[src/rtl/williams_pkg.sv]
// Shared types for the Williams bus arbiter slice.
// WILLIAMS_ARB_RMW_EN adds the read-modify-write memory states.
package williams_pkg;

  typedef enum logic [1:0] {H_RUN, H_REQ, H_HALTED, H_REL} halt_state_e;

`ifdef WILLIAMS_ARB_RMW_EN
  typedef enum logic [2:0] {M_IDLE, M_ACCESS, M_BLT_HOLD, M_RMW_RD, M_RMW_WR} mem_state_e;
`else
  typedef enum logic [1:0] {M_IDLE, M_ACCESS, M_BLT_HOLD} mem_state_e;
`endif

  typedef enum logic [1:0] {REQ_VID, REQ_BLT, REQ_CPU} req_id_e;

  localparam logic [1:0] NIB_ALL = 2'b11;

  function automatic logic is_partial(input logic [1:0] nib);
    return (nib == 2'b01) || (nib == 2'b10);
  endfunction

endpackage

[src/rtl/williams_arb_rmw.sv]
// Nibble merge register for blitter partial writes on memories without nibble enables.
// Only present when WILLIAMS_ARB_RMW_EN is defined.
`ifdef WILLIAMS_ARB_RMW_EN
module williams_arb_rmw
  import williams_pkg::*;
(
  input  logic       clk,
  input  logic       rst,
  input  logic       clear_i,
  input  logic       capture_i,
  input  logic [7:0] rd_data_i,
  input  logic [7:0] wdata_i,
  input  logic [1:0] nib_en_i,
  output logic       wr_ready_o,
  output logic [7:0] merged_o
);

  logic [7:0] merged_q, merged_d;
  logic       ready_q, ready_d;

  always_comb begin
    merged_d = merged_q;
    ready_d  = ready_q;
    if (clear_i) begin
      ready_d = 1'b0;
    end else if (capture_i) begin
      // Enabled nibbles come from the blitter, the rest from the read-back byte.
      merged_d = {nib_en_i[1] ? wdata_i[7:4] : rd_data_i[7:4],
                  nib_en_i[0] ? wdata_i[3:0] : rd_data_i[3:0]};
      ready_d  = 1'b1;
    end
  end

  always_ff @(posedge clk) begin
    if (rst) begin
      merged_q <= '0;
      ready_q  <= 1'b0;
    end else begin
      merged_q <= merged_d;
      ready_q  <= ready_d;
    end
  end

  assign wr_ready_o = ready_q;
  assign merged_o   = merged_q;

endmodule
`endif

[src/rtl/williams_bus_arbiter.sv]
// Shares the video/work RAM port among video, blitter and 6809 CPU, and owns the CPU HALT handshake.
// Define WILLIAMS_ARB_RMW_EN for memories without nibble enables (partial writes become read-merge-write).
module williams_bus_arbiter
  import williams_pkg::*;
#(
  parameter int ADDR_W       = 16,
  parameter int STARVE_LIMIT = 4
) (
  input  logic              clk,
  input  logic              rst,
  input  logic              e_en,
  output logic              cpu_halt_n,
  input  logic              cpu_ba,
  input  logic              cpu_bs,
  input  logic              cpu_req,
  input  logic              cpu_we,
  input  logic [ADDR_W-1:0] cpu_addr,
  input  logic [7:0]        cpu_wdata,
  output logic [7:0]        cpu_rdata,
  output logic              cpu_ack,
  input  logic              blt_halt,
  output logic              blt_halt_ack,
  input  logic              blt_rd,
  input  logic              blt_wr,
  input  logic [ADDR_W-1:0] blt_addr,
  input  logic [7:0]        blt_wdata,
  input  logic [1:0]        blt_nibble_en,
  output logic [7:0]        blt_rdata,
  output logic              blt_ack,
  input  logic              vid_req,
  input  logic [ADDR_W-1:0] vid_addr,
  output logic [7:0]        vid_rdata,
  output logic              vid_ack,
  output logic              mem_req,
  output logic              mem_we,
  output logic [ADDR_W-1:0] mem_addr,
  output logic [7:0]        mem_wdata,
  output logic [1:0]        mem_nib_we,
  input  logic [7:0]        mem_rdata,
  input  logic              mem_ack
);

  localparam logic [3:0] STARVE_LIM = 4'(STARVE_LIMIT);

  halt_state_e       halt_q, halt_d;
  mem_state_e        mem_q, mem_d;
  req_id_e           owner_q, owner_d;
  logic [ADDR_W-1:0] addr_q, addr_d;
  logic [7:0]        wdata_q, wdata_d;
  logic              we_q, we_d;
  logic [1:0]        nib_q, nib_d;
  logic              req_q, req_d;
  logic [3:0]        starve_q, starve_d;
  logic              blt_arm_q, blt_arm_d;
  logic              ign_ack_q;
  logic [7:0]        cpu_rdata_q, cpu_rdata_d, vid_rdata_q, vid_rdata_d, blt_rdata_q, blt_rdata_d;
  logic              cpu_ack_q, cpu_ack_d, vid_ack_q, vid_ack_d;

  logic ack_v, blt_busy, blt_wr_eff, blt_pend, grant_vid, grant_blt, grant_cpu;

`ifdef WILLIAMS_ARB_RMW_EN
  logic       rmw_ready;
  logic [7:0] rmw_merged;

  williams_arb_rmw u_rmw (
    .clk        (clk),
    .rst        (rst),
    .clear_i    (mem_q == M_IDLE),
    .capture_i  ((mem_q == M_RMW_RD) && ack_v),
    .rd_data_i  (mem_rdata),
    .wdata_i    (wdata_q),
    .nib_en_i   (nib_q),
    .wr_ready_o (rmw_ready),
    .merged_o   (rmw_merged)
  );
`endif

  // A mem_ack straggling in from before reset must not complete anything.
  assign ack_v      = mem_ack && req_q && !ign_ack_q;
  assign blt_busy   = (mem_q != M_IDLE) && (owner_q == REQ_BLT);
  assign blt_wr_eff = blt_wr && !blt_rd;
  assign blt_pend   = (blt_rd || blt_wr) && blt_arm_q && (halt_q == H_HALTED);
  assign grant_vid  = vid_req && !(blt_pend && (starve_q >= STARVE_LIM));
  assign grant_blt  = !grant_vid && blt_pend;
  assign grant_cpu  = !vid_req && !blt_pend && cpu_req && (halt_q == H_RUN);

  // ---------------- Halt FSM ----------------
  always_ff @(posedge clk) begin
    // NOTE: state registers use non-blocking assignments so every flop samples pre-edge values.
    if (rst) halt_q <= H_RUN;
    else     halt_q <= halt_d;
  end

  always_comb begin
    // NOTE: every combinational output gets a default first, so no path can infer a latch.
    halt_d = halt_q;
    case (halt_q)
      H_RUN:    if (blt_halt) halt_d = H_REQ;
      H_REQ:    if (e_en && cpu_ba && cpu_bs) halt_d = H_HALTED;
      H_HALTED: if (!blt_halt && !blt_busy) halt_d = H_REL;
      H_REL:    if (!cpu_ba) halt_d = H_RUN;
      default:  halt_d = H_RUN;
    endcase
  end

  // ---------------- Memory FSM ----------------
  always_ff @(posedge clk) begin
    if (rst) begin
      mem_q       <= M_IDLE;
      owner_q     <= REQ_VID;
      addr_q      <= '0;
      wdata_q     <= '0;
      we_q        <= 1'b0;
      nib_q       <= 2'b00;
      req_q       <= 1'b0;
      starve_q    <= '0;
      blt_arm_q   <= 1'b1;
      ign_ack_q   <= 1'b1;
      cpu_rdata_q <= '0;
      vid_rdata_q <= '0;
      blt_rdata_q <= '0;
      cpu_ack_q   <= 1'b0;
      vid_ack_q   <= 1'b0;
    end else begin
      mem_q       <= mem_d;
      owner_q     <= owner_d;
      addr_q      <= addr_d;
      wdata_q     <= wdata_d;
      we_q        <= we_d;
      nib_q       <= nib_d;
      req_q       <= req_d;
      starve_q    <= starve_d;
      blt_arm_q   <= blt_arm_d;
      ign_ack_q   <= 1'b0;
      cpu_rdata_q <= cpu_rdata_d;
      vid_rdata_q <= vid_rdata_d;
      blt_rdata_q <= blt_rdata_d;
      cpu_ack_q   <= cpu_ack_d;
      vid_ack_q   <= vid_ack_d;
    end
  end

  always_comb begin
    mem_d       = mem_q;
    owner_d     = owner_q;
    addr_d      = addr_q;
    wdata_d     = wdata_q;
    we_d        = we_q;
    nib_d       = nib_q;
    req_d       = req_q;
    starve_d    = starve_q;
    blt_arm_d   = blt_arm_q;
    cpu_rdata_d = cpu_rdata_q;
    vid_rdata_d = vid_rdata_q;
    blt_rdata_d = blt_rdata_q;
    cpu_ack_d   = 1'b0;
    vid_ack_d   = 1'b0;
    case (mem_q)
      M_IDLE: begin
        // A blitter beat re-arms only after blt_ack has been low for a cycle.
        blt_arm_d = 1'b1;
        if (grant_vid) begin
          owner_d = REQ_VID;
          addr_d  = vid_addr;
          we_d    = 1'b0;
          req_d   = 1'b1;
          mem_d   = M_ACCESS;
          if (blt_pend && starve_q != 4'hF) starve_d = starve_q + 4'd1;
        end else if (grant_blt) begin
          owner_d   = REQ_BLT;
          addr_d    = blt_addr;
          wdata_d   = blt_wdata;
          we_d      = blt_wr_eff;
          nib_d     = blt_nibble_en;
          starve_d  = '0;
          blt_arm_d = 1'b0;
          if (blt_wr_eff && blt_nibble_en == 2'b00) begin
            mem_d = M_BLT_HOLD;
`ifdef WILLIAMS_ARB_RMW_EN
          end else if (blt_wr_eff && is_partial(blt_nibble_en)) begin
            mem_d = M_RMW_RD;
            req_d = 1'b1;
`endif
          end else begin
            mem_d = M_ACCESS;
            req_d = 1'b1;
          end
        end else if (grant_cpu) begin
          owner_d = REQ_CPU;
          addr_d  = cpu_addr;
          wdata_d = cpu_wdata;
          we_d    = cpu_we;
          nib_d   = NIB_ALL;
          req_d   = 1'b1;
          mem_d   = M_ACCESS;
        end
      end
      M_ACCESS: begin
        if (ack_v) begin
          req_d = 1'b0;
          mem_d = M_IDLE;
          case (owner_q)
            REQ_VID: begin
              vid_ack_d   = 1'b1;
              vid_rdata_d = mem_rdata;
            end
            REQ_CPU: begin
              cpu_ack_d = 1'b1;
              if (!we_q) cpu_rdata_d = mem_rdata;
            end
            default: begin
              if (!we_q) blt_rdata_d = mem_rdata;
              mem_d = M_BLT_HOLD;
            end
          endcase
        end
      end
      M_BLT_HOLD: if (e_en) mem_d = M_IDLE;
`ifdef WILLIAMS_ARB_RMW_EN
      M_RMW_RD: begin
        if (ack_v) begin
          req_d = 1'b0;
          mem_d = M_RMW_WR;
        end
      end
      M_RMW_WR: begin
        if (!req_q && rmw_ready) begin
          req_d = 1'b1;
        end else if (ack_v) begin
          req_d = 1'b0;
          mem_d = M_BLT_HOLD;
        end
      end
`endif
      default: mem_d = M_IDLE;
    endcase
  end

  // ---------------- Outputs ----------------
  always_comb begin
    cpu_halt_n   = !((halt_q == H_REQ) || (halt_q == H_HALTED));
    blt_halt_ack = (halt_q == H_HALTED);
    blt_ack      = (mem_q == M_BLT_HOLD);
    mem_req      = req_q;
    mem_addr     = addr_q;
`ifdef WILLIAMS_ARB_RMW_EN
    mem_we       = req_q && (((mem_q == M_ACCESS) && we_q) || (mem_q == M_RMW_WR));
    mem_wdata    = (mem_q == M_RMW_WR) ? rmw_merged : wdata_q;
    mem_nib_we   = NIB_ALL;
`else
    mem_we       = req_q && we_q;
    mem_wdata    = wdata_q;
    mem_nib_we   = (req_q && we_q) ? nib_q : 2'b00;
`endif
  end

  assign cpu_rdata = cpu_rdata_q;
  assign cpu_ack   = cpu_ack_q;
  assign vid_rdata = vid_rdata_q;
  assign vid_ack   = vid_ack_q;
  assign blt_rdata = blt_rdata_q;

endmodule
[config.mk]
export PLATFORM = asap7
export DESIGN_NAME = williams_bus_arbiter
export DESIGN_NICKNAME = d
export VERILOG_FILES = /design/src/rtl/williams_pkg.sv /design/src/rtl/williams_arb_rmw.sv /design/src/rtl/williams_bus_arbiter.sv
export SDC_FILE = /design/constraint.sdc
export NUM_CORES = 1
export LEC_CHECK = 0
export BUFFER_PORTS_ARGS = -buffer_cell BUFx2_ASAP7_75t_R
export CORE_UTILIZATION = 45
export CORNER = TC
export DETAILED_ROUTE_END_ITERATION = 10
export GPL_ROUTABILITY_DRIVEN = 1
export GPL_TIMING_DRIVEN = 0
export PLACE_DENSITY = 0.84
export SYNTH_ARGS = -nofsm -noshare
export SYNTH_HDL_FRONTEND = slang
export SYNTH_SLANG_ARGS = --single-unit
[constraint.sdc]
# times in ps, capacitances in fF
create_clock -name clk -period 560 [get_ports clk]
set_input_delay 112 -clock clk [delete_from_list [all_inputs] [get_ports clk]]
set_output_delay 112 -clock clk [all_outputs]
set_load 3 [all_outputs]
# Word-level counts from Yosys, hierarchy flattened
# Index checks and enable logic that the tools add are counted.
# W data, S select, Z words.
# op_classes
n_addsub,1
n_mul,0
div_mod_pow,0
order_cmp,1
n_eq_ne,17
n_shift,0
muxes,41
bitwise,5
reduce_logical,49
# op_table
operator,count
$mux W16,3
$mux W2,17
$logic_and A1 B1 Y1,18
$mux W8,2
$reduce_and A4 Y1,4
$mux W1,13
$mux W4,3
$ne A4 B4 Y1 const B,3
$reduce_and A3 Y1,4
$ne A2 B2 Y1 const B,5
$logic_not A1 Y1,9
$eq A2 B2 Y1 const B,4
$logic_not A2 Y1,4
$pmux W2 S4,1
$reduce_bool A2 Y1,4
$eq A2 B1 Y1 const B,3
$pmux W2 S3,1
$not A1 Y1,5
$add A4 B1 Y4 const B,1
$ge A4 B3 Y1 const B,1
$ne A2 B1 Y1 const B,2
$reduce_bool A3 Y1,1
$reduce_or A3 Y1,1
$logic_or A1 B1 Y1,2
3 further kinds,3
# word_totals
register_bits,66
latch_bits,0
ramBits,0
rom_bits,0
in_bits,86
word_cells,130
n_memories,0

# Longest topological paths before layout
# Gate-level depths: netlist of run 1.
# logic_depth
depth_word,11
mapped_depth,7
mapped_depth_nobuf,5

# Worst setup path before layout of run 1
# Ideal clock, no wire load.
# synth_path
path_type,input-to-reg
startpoint,input mem_ack
endpoint,"register cpu_rdata_q[5], in the netlist cpu_rdata[5]"
setup_ps,20.1
arrival_time_ps,295.6
required_ps,539.9
slack_ps,244.3
cell_stages,7
cell_sequence,NAND2x1 OR5x1 OR3x1 BUFx3 BUFx3 NAND2x1 OA211x2
# synth_between
elab_chain_cells,3
# synth_lines
item,line,source
"start, declared",williams_bus_arbiter.sv:40,input logic mem_ack
$logic_and A1 B1 Y1 (2 in series),williams_bus_arbiter.sv:79,assign ack_v = mem_ack && req_q && !ign_ack_q;
$reduce_and A4 Y1 (no source line),n/a,
"end signal, assigned",williams_bus_arbiter.sv:135,cpu_rdata_q <= cpu_rdata_d;
"end, declared",williams_bus_arbiter.sv:56,"logic [7:0] cpu_rdata_q, cpu_rdata_d, vid_rdata_q, vid_rdata_d, blt_rdata_q, blt_rdata_d;"
# No other way between the ends.
# A chain may end at the register's enable or synchronous reset.

# Worst setup path after layout of run 1
# layout_path
startpoint,register halt_q[1]
endpoint,output blt_halt_ack
# layout_between
elab_chain_cells,1
# layout_lines
item,line,source
"start, declared",williams_bus_arbiter.sv:45,"halt_state_e halt_q, halt_d;"
"start signal, assigned",williams_bus_arbiter.sv:91,else halt_q <= halt_d;
$eq A2 B2 Y1,williams_bus_arbiter.sv:242,blt_halt_ack = (halt_q == H_HALTED);
"end, declared",williams_bus_arbiter.sv:22,"output logic blt_halt_ack,"
# No other way between the ends.

==> qor.csv, run 1 <==
stage;metric;value;unit
outcome;outcome;completed;
yosys;ys_warn_count;1;
setup_path;cp.arrival;228;ps
timing;period_share;60.7;%
route;route.m4.wl;139;um
timing;final-setup-viol-count;0;
setup_path;crit_path_top_delay_cell;DFFHQNx1;
finish;num_antenna_cells;0;
power_and_ir_drop;peakVddDrop;0.00243;V
placed_design;gp_congestion;0.527;
clock_network;worstSkewPairLatency;62;ps
timing;slew-limit-headroom;79.1;%
yosys;synth_cells;408;
setup_path;path_depth;3;
yosys;synth_area;49.9;um^2
timing;finalHoldViolCount;0;
setup_path;regToRegEndpoint;mem_addr[11];
floorplanning;initial_utilization;46.4;%
placed_design;pre_cts_ws;201;ps
placed_design;dp_hpwl;987;um
setup_path;endpoint_kind;primary output;
clock_network;cts.path.max_buffers;2;
yosys;seq_area_frac_synth;38.6;%
timing;max_freq;2.94;GHz
yosys;syn_avg_cell_area;0.122;um^2
finish;syn_to_final_growth;29.6;%
clock_network;cts.clk_slew.worst_paths;35;ps
route;routedWlPerCell;1.92;um
floorplanning;fp.coreArea;107;um^2
floorplanning;std_cell_rows;38;
route;num_vias;4310;
clock_network;ctsResizeCount;0;
global_route;grt_overflow_total;0;
route;drc_errors;0;
global_route;grt_pass1_wl;1.89;mm
flow_run;maxCapViolCount;0;
timing;fin_ws;220;ps
finish;final_cells;642;
floorplanning;die_h;12.5;um
placed_design;postPlaceCellArea;62.5;um^2
setup_path;path_buf_inv;2;
clock_network;cts_root_buf;BUFx2;
setup_path;r2r_slack;246;ps
global_route;grt_max_degree;13;
placed_design;port_buffers;142;
setup_path;crit_family;flip-flops;
clock_network;post-cts-setup-buffers;0;
yosys;ys_types;30;
timing;holdWs;57.8;ps
yosys;ys_seq_elements;66;
power_and_ir_drop;powerDensity;5370;nW/um^2
clock_network;cts_tree;built;
route;viasPerCell;6.71;
setup_path;worstSetupPathType;reg2out;
route;wl_m2;420;um
floorplanning;num_io_pins;143;
setup_path;start_kind;register;
global_route;grt_pass1_vias;4223;
setup_path;crit_fanout;7;
timing;grt_setup_unrepaired;no;
finish;finish.utilization;60.1;%
clock_network;cts_hold_buffers;0;
clock_network;cts_htree_levels;3;
setup_path;cp.required;448;ps
setup_path;r2r_cells;6;
clock_network;clkSinkCount;66;
timing;drv_slew;0;
timing;fin_skew;5.53;ps
yosys;synth.net_count;494;
clock_network;cts_made_buffers;9;
global_route;grt_util_all_layers;9.39;%
setup_path;crit_start;halt_q[1];
route;ant_nets;0;
finish;drive_gt1_share;49.6;%
power_and_ir_drop;power.leakage;60.3;nW
setup_path;worstSetupEndpoint;blt_halt_ack;
setup_path;slowest_delay;80;ps
floorplanning;die-area;157;um^2
route;wl;1.23;mm
route;wl_m3;557;um
route;first_pass_iters;4;
floorplanning;die_w;12.5;um
timing;worst_pin_slew;66.8;ps
placed_design;dp_cells;626;
worst_hold_path;holdCritPathClass;in2reg;
power_and_ir_drop;power;0.347;mW
finish;finalNetCount;647;
timing;tns;0;ps
timing;final.min_clock_period;340;ps
setup_path;worst_r2r_startpoint;halt_q[0];
finish;fin_area;64.6;um^2
route;drtIter0Drc;74;
setup_path;worstPathCellList;INVx1 -> AND2x2 -> BUFx2;
## routing by layer
metal,track usage (%),vias to the layer above,share of wire [%]
M1,-,1703,-
M2,19.8,2180,34
M3,18.1,323,45
M4,3.02,104,11
M5,5.36,0,9.4
M6,0,0,0
M7,0,-,0
## kinds of logic after synthesis
family	synth area share (%)
DFF	38.6
and+or+nand+nor	28.1
xor gates and xnor gates	0.672
buffers and inverters	11.1
AOI/OAI and AO/OA	21.5
## registers in the layout (all words and copies together) (netlist names)
register   flops
vid_rdata      8
owner_q        2
starve_q       4
mem_addr      16
mem_q          2
halt_q         2
blt_arm_q      1
nib_q          2
ign_ack_q      1
cpu_rdata      8
vid_ack        1
we_q           1
blt_rdata      8
cpu_ack        1
mem_req        1
mem_wdata      8
## placed cells by master (no fill, tap or decap), drive strengths merged
master	count
AND2	9
AND3	19
AND4	18
AO21	17
AO221	16
AO32	1
AOI21	3
BUF	183
DFFHQN	66
INV	72
NAND2	41
NAND3	1
NOR2	24
OA21	2
OA211	51
OAI21	1
OR2	19
OR3	12
OR4	2
OR5	7
XNOR2	2
## report_power, final
group	internal [mW]	switching, mW	leakage [nW]	total (mW)
registers	0.149	0.00603	14.6	0.155
logic	0.0359	0.0339	42.8	0.0699
clock network	0.0688	0.0537	2.94	0.123
total	0.253	0.0937	60.3	0.347
## area by class of cell
class | instances | area, um^2
Buffer | 28 | 2.51
Clock buffer | 13 | 1.94
Clock inverter | 3 | 0.248
Fill cell | 584 | 42.8
Inverter | 69 | 3.05
Multi-Input combinational cell | 245 | 25.1
Sequential cell | 66 | 19.2
Tap cell | 76 | 2.22
Timing Repair Buffer | 142 | 10.4
## cell usage after synthesis, drive strengths merged
cell	instances	area [um^2]
AO32	1	0.117
AO21	17	1.50
DFFHQN	66	19.2
AOI21	3	0.350
AND4	18	1.84
OR3	12	1.05
NOR2	24	2.16
AND3	19	1.66
AND2	9	0.904
OAI21	1	0.117
OR2	19	1.66
NAND2	41	3.59
OA21	2	0.204
NAND3	1	0.160
XNOR2	2	0.335
OR4	2	0.204
INV	69	3.05
BUF	28	2.51
OA211	51	5.95
AO221	16	2.48
OR5	7	0.816
## worst min path at each step
| stage | startpoint | to | cells past startpoint |
|---|---|---|---|
| floorplan | starve_q[2] | starve_q[2] | 1 |
| global placement | starve_q[2] | starve_q[2] | 1 |
| detailed placement | starve_q[2] | starve_q[2] | 1 |
| CTS | rst | ign_ack_q | 1 |
| global route | rst | ign_ack_q | 1 |
| finish | rst | ign_ack_q | 1 |
Note: power is estimated with default switching activity, not from simulation.
==> run 2: changes to the inputs <==
--- a/config.mk
+++ b/config.mk
@@ -11,7 +11,7 @@
 export DETAILED_ROUTE_END_ITERATION = 10
 export GPL_ROUTABILITY_DRIVEN = 1
 export GPL_TIMING_DRIVEN = 0
-export PLACE_DENSITY = 0.84
+export PLACE_DENSITY = 0.87
 export SYNTH_ARGS = -nofsm -noshare
 export SYNTH_HDL_FRONTEND = slang
 export SYNTH_SLANG_ARGS = --single-unit
==> constraint.sdc (replaced) <==
# times in ps, capacitances in fF
create_clock -name clk -period 289 [get_ports clk]
set_input_delay 57.8 -clock clk [delete_from_list [all_inputs] [get_ports clk]]
set_output_delay 57.8 -clock clk [all_outputs]
set_load 3 [all_outputs]
==> run 2 against run 1 <==
Compared with the run above:
- critical endpoint is now mem_addr[11]
- largest power group unchanged
- cell area grew 1.1%
- the run now ends with negative setup slack unresolved
- combinational power grew 100%
- critical path type is now reg2reg
- die area is the same
==> qor.csv, run 2 (synthesis results as in run 1) <==
stage;metric;value;unit;change
route;drtIter0Drc;140;;+89%
floorplanning;die_w;12.5;um;unchanged
timing;drv_slew;0;;unchanged
route;ant_nets;0;;unchanged
clock_network;cts_tree;built;;
floorplanning;fp.coreArea;107;um^2;unchanged
global_route;grt_util_all_layers;9.55;%;+0.16 points
setup_path;worstSetupPathType;reg2reg;;
setup_path;cp.arrival;343;ps;+114 ps
worst_hold_path;holdCritPathClass;in2reg;;
placed_design;port_buffers;142;;unchanged
floorplanning;std_cell_rows;38;;unchanged
timing;worst_pin_slew;64.4;ps;-2.36 ps
timing;final-setup-viol-count;1;;+1
route;num_vias;4352;;+0.97%
clock_network;cts.clk_slew.worst_paths;35;ps;about the same
setup_path;crit_fanout;10;;+3
route;routedWlPerCell;1.90;um;-1.1%
timing;slew-limit-headroom;79.9;%;+0.74 points
timing;fin_ws;-0.0184;ps;-220 ps
timing;finalHoldViolCount;0;;unchanged
floorplanning;die_h;12.5;um;unchanged
finish;num_antenna_cells;0;;unchanged
setup_path;crit_path_top_delay_cell;DFFHQNx2;;
timing;tns;-0.0184;ps;-0.0184 ps
clock_network;cts_root_buf;BUFx2;;
setup_path;cp.required;343;ps;-105 ps
global_route;grt_max_degree;13;;unchanged
timing;final.min_clock_period;289;ps;
setup_path;slowest_delay;75;ps;-5 ps
floorplanning;initial_utilization;46.4;%;unchanged
finish;finish.utilization;60.8;%;+0.68 points
floorplanning;die-area;157;um^2;unchanged
finish;final_cell_mix;167 x BUFx2, 68 x INVx1, 65 x DFFHQNx1;;
flow_run;maxCapViolCount;0;;unchanged
timing;max_freq;3.46;GHz;
clock_network;cts.path.max_buffers;2;;unchanged
finish;drive_gt1_share;51.1;%;+1.5 points
clock_network;cts_htree_levels;3;;unchanged
clock_network;clkSinkCount;66;;unchanged
power_and_ir_drop;powerDensity;9580;nW/um^2;+78%
route;first_pass_iters;4;;unchanged
setup_path;endpoint_kind;register;;
outcome;violations;negative setup slack;;
placed_design;gp_congestion;0.528;;+0.19%
route;wl;1.25;mm;+0.89%
floorplanning;num_io_pins;143;;unchanged
placed_design;dp_hpwl;972;um;-1.5%
timing;holdWs;19.0;ps;-38.9 ps
global_route;grt_pass1_wl;1.90;mm;+0.85%
finish;largest_reg_flops;16;;unchanged
power_and_ir_drop;power.leakage;61.9;nW;+2.6%
power_and_ir_drop;power;0.626;mW;+80%
clock_network;worstSkewPairLatency;67;ps;+4 ps
setup_path;worstPathCellList;INVx3 -> OR4x1 -> AOI21x1 -> BUFx3 -> OA211x2 -> AO221x2;;
finish;final_common_cell;BUFx2;;
route;viasPerCell;6.64;;-1.0%
placed_design;dp_cells;626;;unchanged
route;drc_errors;0;;unchanged
finish;final_cells;655;;+2.0%
timing;grt_setup_unrepaired;yes;;
finish;syn_to_final_growth;31.0;%;
global_route;grt_overflow_total;0;;unchanged
outcome;outcome;finished with violations;;
clock_network;cts_made_buffers;9;;unchanged
global_route;grt_pass1_vias;4312;;+2.1%
finish;finalNetCount;660;;+2.0%
timing;fin_skew;5.99;ps;+0.459 ps
timing;period_share;100;%;
power_and_ir_drop;peakVddDrop;0.00406;V;+67%
setup_path;start_kind;register;;
==> run 2: layer usage <==
layer / routed length [um] / up-vias / global-route usage, %
M7: 0 / - / 0
M6: 0 / 0 / 0
M5: 125 / 0 / 5.41
M4: 137 / 108 / 3.70
M3: 556 / 364 / 18.5
M2: 426 / 2151 / 19.5
M1: - / 1729 / -
==> run 2: path summary, 6_finish.rpt <==
kind / startpoint / to / slack, ps / cells after the start
worst max-delay path: halt_q[0] / mem_addr[11] / -0.02 / 6
worst min-delay path: rst / ign_ack_q / 19 / 2
worst max register to register: halt_q[0] / mem_addr[11] / -0.02 / 6
worst min register to register: owner_q[1] / cpu_ack / 64 / 2
==> run 2: what timing repair did <==
item	CTS	global route
setup buffers	7	5
hold endpoints to repair	1	0
hold buffers	1	0
pin swaps	2	3
resized for setup	2	3
endpoints found under the setup margin	27	22
cloned	0	0
==> run 2: layout make-up <==
class,instances,area [um^2]
plain buffers,28,2.64
inverters,69,3.05
clock inverters,4,0.365
clock buffers,12,1.27
fillers,565,42.1
multi-input cells,245,25.1
repair buffers,155,11.5
well taps,76,2.22
flip-flops and latches,66,19.3
==> run 2: critical path: cells and delay by family (launching register included) <==
family | cells | cell delay (ps)
AND/OR/NAND/NOR | 1 | 56
flip-flops | 1 | 75
buffers and inverters | 2 | 48
AO/OA/AOI/OAI | 3 | 95
==> run 2: report_power, final <==
part	internal, mW	switching [mW]	leakage (nW)	total [mW]
Clock	0.0818	0.105	1.97	0.187
Combinational	0.0733	0.0668	45.2	0.140
Sequential	0.288	0.0113	14.7	0.299
==> run 2: per-stage QoR <==
step / cell area (um^2) / setup slack, ps
finish: 65.4 / -0.0184
global route: 65.4 / -7.27
CTS: 64.8 / 0.168
detailed placement: 62.5 / -20.7
global placement: 62.5 / -13.6
floorplan: 49.9 / 5.31
==> run 3: changes to the inputs <==
--- a/config.mk
+++ b/config.mk
@@ -12,6 +12,7 @@
 export GPL_ROUTABILITY_DRIVEN = 1
 export GPL_TIMING_DRIVEN = 0
 export PLACE_DENSITY = 0.87
+export SETUP_SLACK_MARGIN = 5.0
 export SYNTH_ARGS = -nofsm -noshare
 export SYNTH_HDL_FRONTEND = slang
 export SYNTH_SLANG_ARGS = --single-unit
==> run 3 against run 2 <==
Compared with the run above:
- the run now ends clean
- total power increased by 0.56%
- die area did not move
- maximum frequency rose by 0.52%
- hold slack better by 1.1 ps
- final cell count is 0.46% higher
- count of clock-buffer cells in the layout did not move
- critical path depth unchanged
- clock power is essentially flat
- sequential share of layout area fell by 0.26 points
- largest power group unchanged
==> qor.csv, run 3 (synthesis results as in run 1) <==
stage;metric;value;unit;change
route;ant_nets;0;;unchanged
timing;max_freq;3.48;GHz;+0.52%
setup_path;cp.arrival;340;ps;-2 ps
timing;drv_slew;0;;unchanged
floorplanning;std_cell_rows;38;;unchanged
timing;tns;0;ps;+0.0184 ps
finish;final_cell_mix;166 x BUFx2, 68 x INVx1, 65 x DFFHQNx1;;
flow_run;maxCapViolCount;0;;unchanged
timing;final.min_clock_period;288;ps;-1.49 ps
timing;slew-limit-headroom;80.5;%;+0.63 points
finish;syn_to_final_growth;32.2;%;
worst_hold_path;holdCritPathClass;in2reg;;
finish;drive_gt1_share;51.7;%;+0.60 points
clock_network;clkSinkCount;66;;unchanged
route;viasPerCell;6.70;;+0.82%
timing;period_share;99.5;%;-0.52 points
worst_hold_path;holdPathStages;2;;unchanged
route;routedWlPerCell;1.90;um;about the same
power_and_ir_drop;powerDensity;9550;nW/um^2;-0.33%
global_route;grt_max_degree;13;;unchanged
route;wl;1.25;mm;+0.48%
timing;worst_pin_slew;62.4;ps;-2.02 ps
setup_path;cp.required;342;ps;about the same
global_route;grt_pass1_wl;1.91;mm;+0.42%
setup_path;regToRegEndpoint;mem_addr[11];;
setup_path;r2r_slack;1;ps;about the same
floorplanning;num_io_pins;143;;unchanged
placed_design;pre_cts_ws;-20.7;ps;unchanged
floorplanning;fp.coreArea;107;um^2;unchanged
power_and_ir_drop;combPwrFrac;22.8;%;+0.4 points
clock_network;cts_made_buffers;9;;unchanged
setup_path;worst_r2r_startpoint;halt_q[0];;
setup_path;r2r_cells;6;;unchanged
finish;fillCellCount;559;;-1.1%
route;drc_errors;0;;unchanged
finish;num_antenna_cells;0;;unchanged
worst_hold_path;worstHoldEndpoint;ign_ack_q;;
power_and_ir_drop;intPower;0.445;mW;+0.56%
timing;fin_ws;1.47;ps;+1.49 ps
setup_path;endpoint_kind;register;;
power_and_ir_drop;swShare;29.2;%;about the same
outcome;outcome;completed;;
timing;holdWs;20.1;ps;+1.10 ps
route;num_vias;4408;;+1.3%
finish;final_common_cell;BUFx2;;
power_and_ir_drop;power.leakage;63.2;nW;+2.1%
worst_hold_path;holdCritStartpoint;rst;;
clock_network;cts_tree;built;;
placed_design;dp_hpwl;972;um;unchanged
finish;largest_reg_flops;16;;unchanged
clock_network;cts_root_buf;BUFx2;;
global_route;grt_pass1_vias;4337;;+0.58%
clock_network;cts.clk_slew.worst_paths;34;ps;about the same
placed_design;port_buffers;142;;unchanged
global_route;grt_util_all_layers;9.59;%;+0.041 points
setup_path;start_kind;register;;
floorplanning;die-area;157;um^2;unchanged
route;drtIter0Drc;146;;+4.3%
clock_network;cts_htree_levels;3;;unchanged
power_and_ir_drop;clockPowerShare;29.7;%;about the same
floorplanning;die_h;12.5;um;unchanged
global_route;grt_overflow_total;0;;unchanged
route;first_pass_iters;3;;-1
timing;grt_setup_unrepaired;yes;;
power_and_ir_drop;peakVddDrop;0.00401;V;-1.2%
finish;finalNetCount;663;;+0.45%
timing;final-setup-viol-count;0;;-1
clock_network;cts.path.max_buffers;2;;unchanged
placed_design;gp_congestion;0.528;;unchanged
setup_path;worstSetupPathType;reg2reg;;
power_and_ir_drop;power;0.630;mW;+0.56%
power_and_ir_drop;switchingPower;0.184;mW;+0.55%
floorplanning;initial_utilization;46.4;%;unchanged
power_and_ir_drop;seqPwrFrac;47.5;%;-0.3 points
floorplanning;die_w;12.5;um;unchanged
timing;finalHoldViolCount;0;;unchanged
timing;fin_skew;6.15;ps;+0.160 ps
setup_path;crit_fanout;10;;unchanged
clock_network;worstSkewPairLatency;66;ps;about the same
## run 3: cell count changes in the layout (fill, tap and decap cells not counted), sizes merged
| cell | previous run | this run |
|---|---|---|
| BUF | 195 | 198 |
## run 3: area by class of cell
type	instances	area, um^2	area share, %
inverter	69	3.05	4.62
buffer	27	2.68	4.07
sequential	66	19.3	29.2
timing repair buffer	159	11.9	18.1
clock buffer	12	1.27	1.92
clock inverter	4	0.365	0.553
multi-input combinational	245	25.2	38.2
tap	76	2.22	3.36
## run 3: per-stage QoR
step | cell area [um^2] | utilization [%] | std cells
5_1_grt | 66.0 | 61.4 | 658
4_1_cts | 65.1 | 60.5 | 652
3_5_place_dp | 62.5 | 58.1 | 626
6_report | 66.0 | 61.4 | 658
2_1_floorplan | 49.9 | - | 408
3_3_place_gp | 62.5 | 58.1 | 626
## run 3: layer usage
metal / routed length [um] / global-route usage (%) / share of wire [%] / up-vias
M7: 0 / 0 / 0 / -
M6: 0 / 0 / 0 / 0
M5: 126 / 5.41 / 10 / 0
M4: 135 / 3.70 / 11 / 109
M3: 566 / 18.7 / 45 / 348
M2: 423 / 19.4 / 34 / 2216
M1: - / - / - / 1735
## run 3: how the worst max path moves through the flow
stage,endpoint,startpoint,depth (start not counted),slack (ps)
after floorplan,starve_q[3],halt_q[0],6,5
after global placement,mem_addr[10],halt_q[0],6,-14
after detailed placement,mem_addr[11],halt_q[0],6,-21
after CTS,mem_addr[13],halt_q[0],6,2
after global routing,mem_addr[14],halt_q[0],6,-5
final,mem_addr[11],halt_q[0],6,1
## run 3: worst max-delay path: stages (launching register included)
cell and delay (ps):
DFFHQNx2 74, INVx3 16, OR4x2 58, AOI21x1 31, BUFx3 33, OA211x2 30, AO221x2 31
## run 3: repair_timing
item / 4_1_cts / 5_1_grt
setup buffers: 9 / 7
hold endpoints to repair: 1 / 0
pin swaps: 4 / 3
setup endpoints to repair: 37 / 25
hold buffers: 1 / 0
resized for setup: 4 / 5
## run 3: power by group through the flow
stage	logic (mW)	registers [mW]	clock network (mW)
after detailed placement	0.135	0.312	0
after global placement	0.133	0.311	0
final	0.144	0.299	0.187
after CTS	0.138	0.299	0.188
after global routing	0.150	0.300	0.199
after floorplan	0.0897	0.310	0
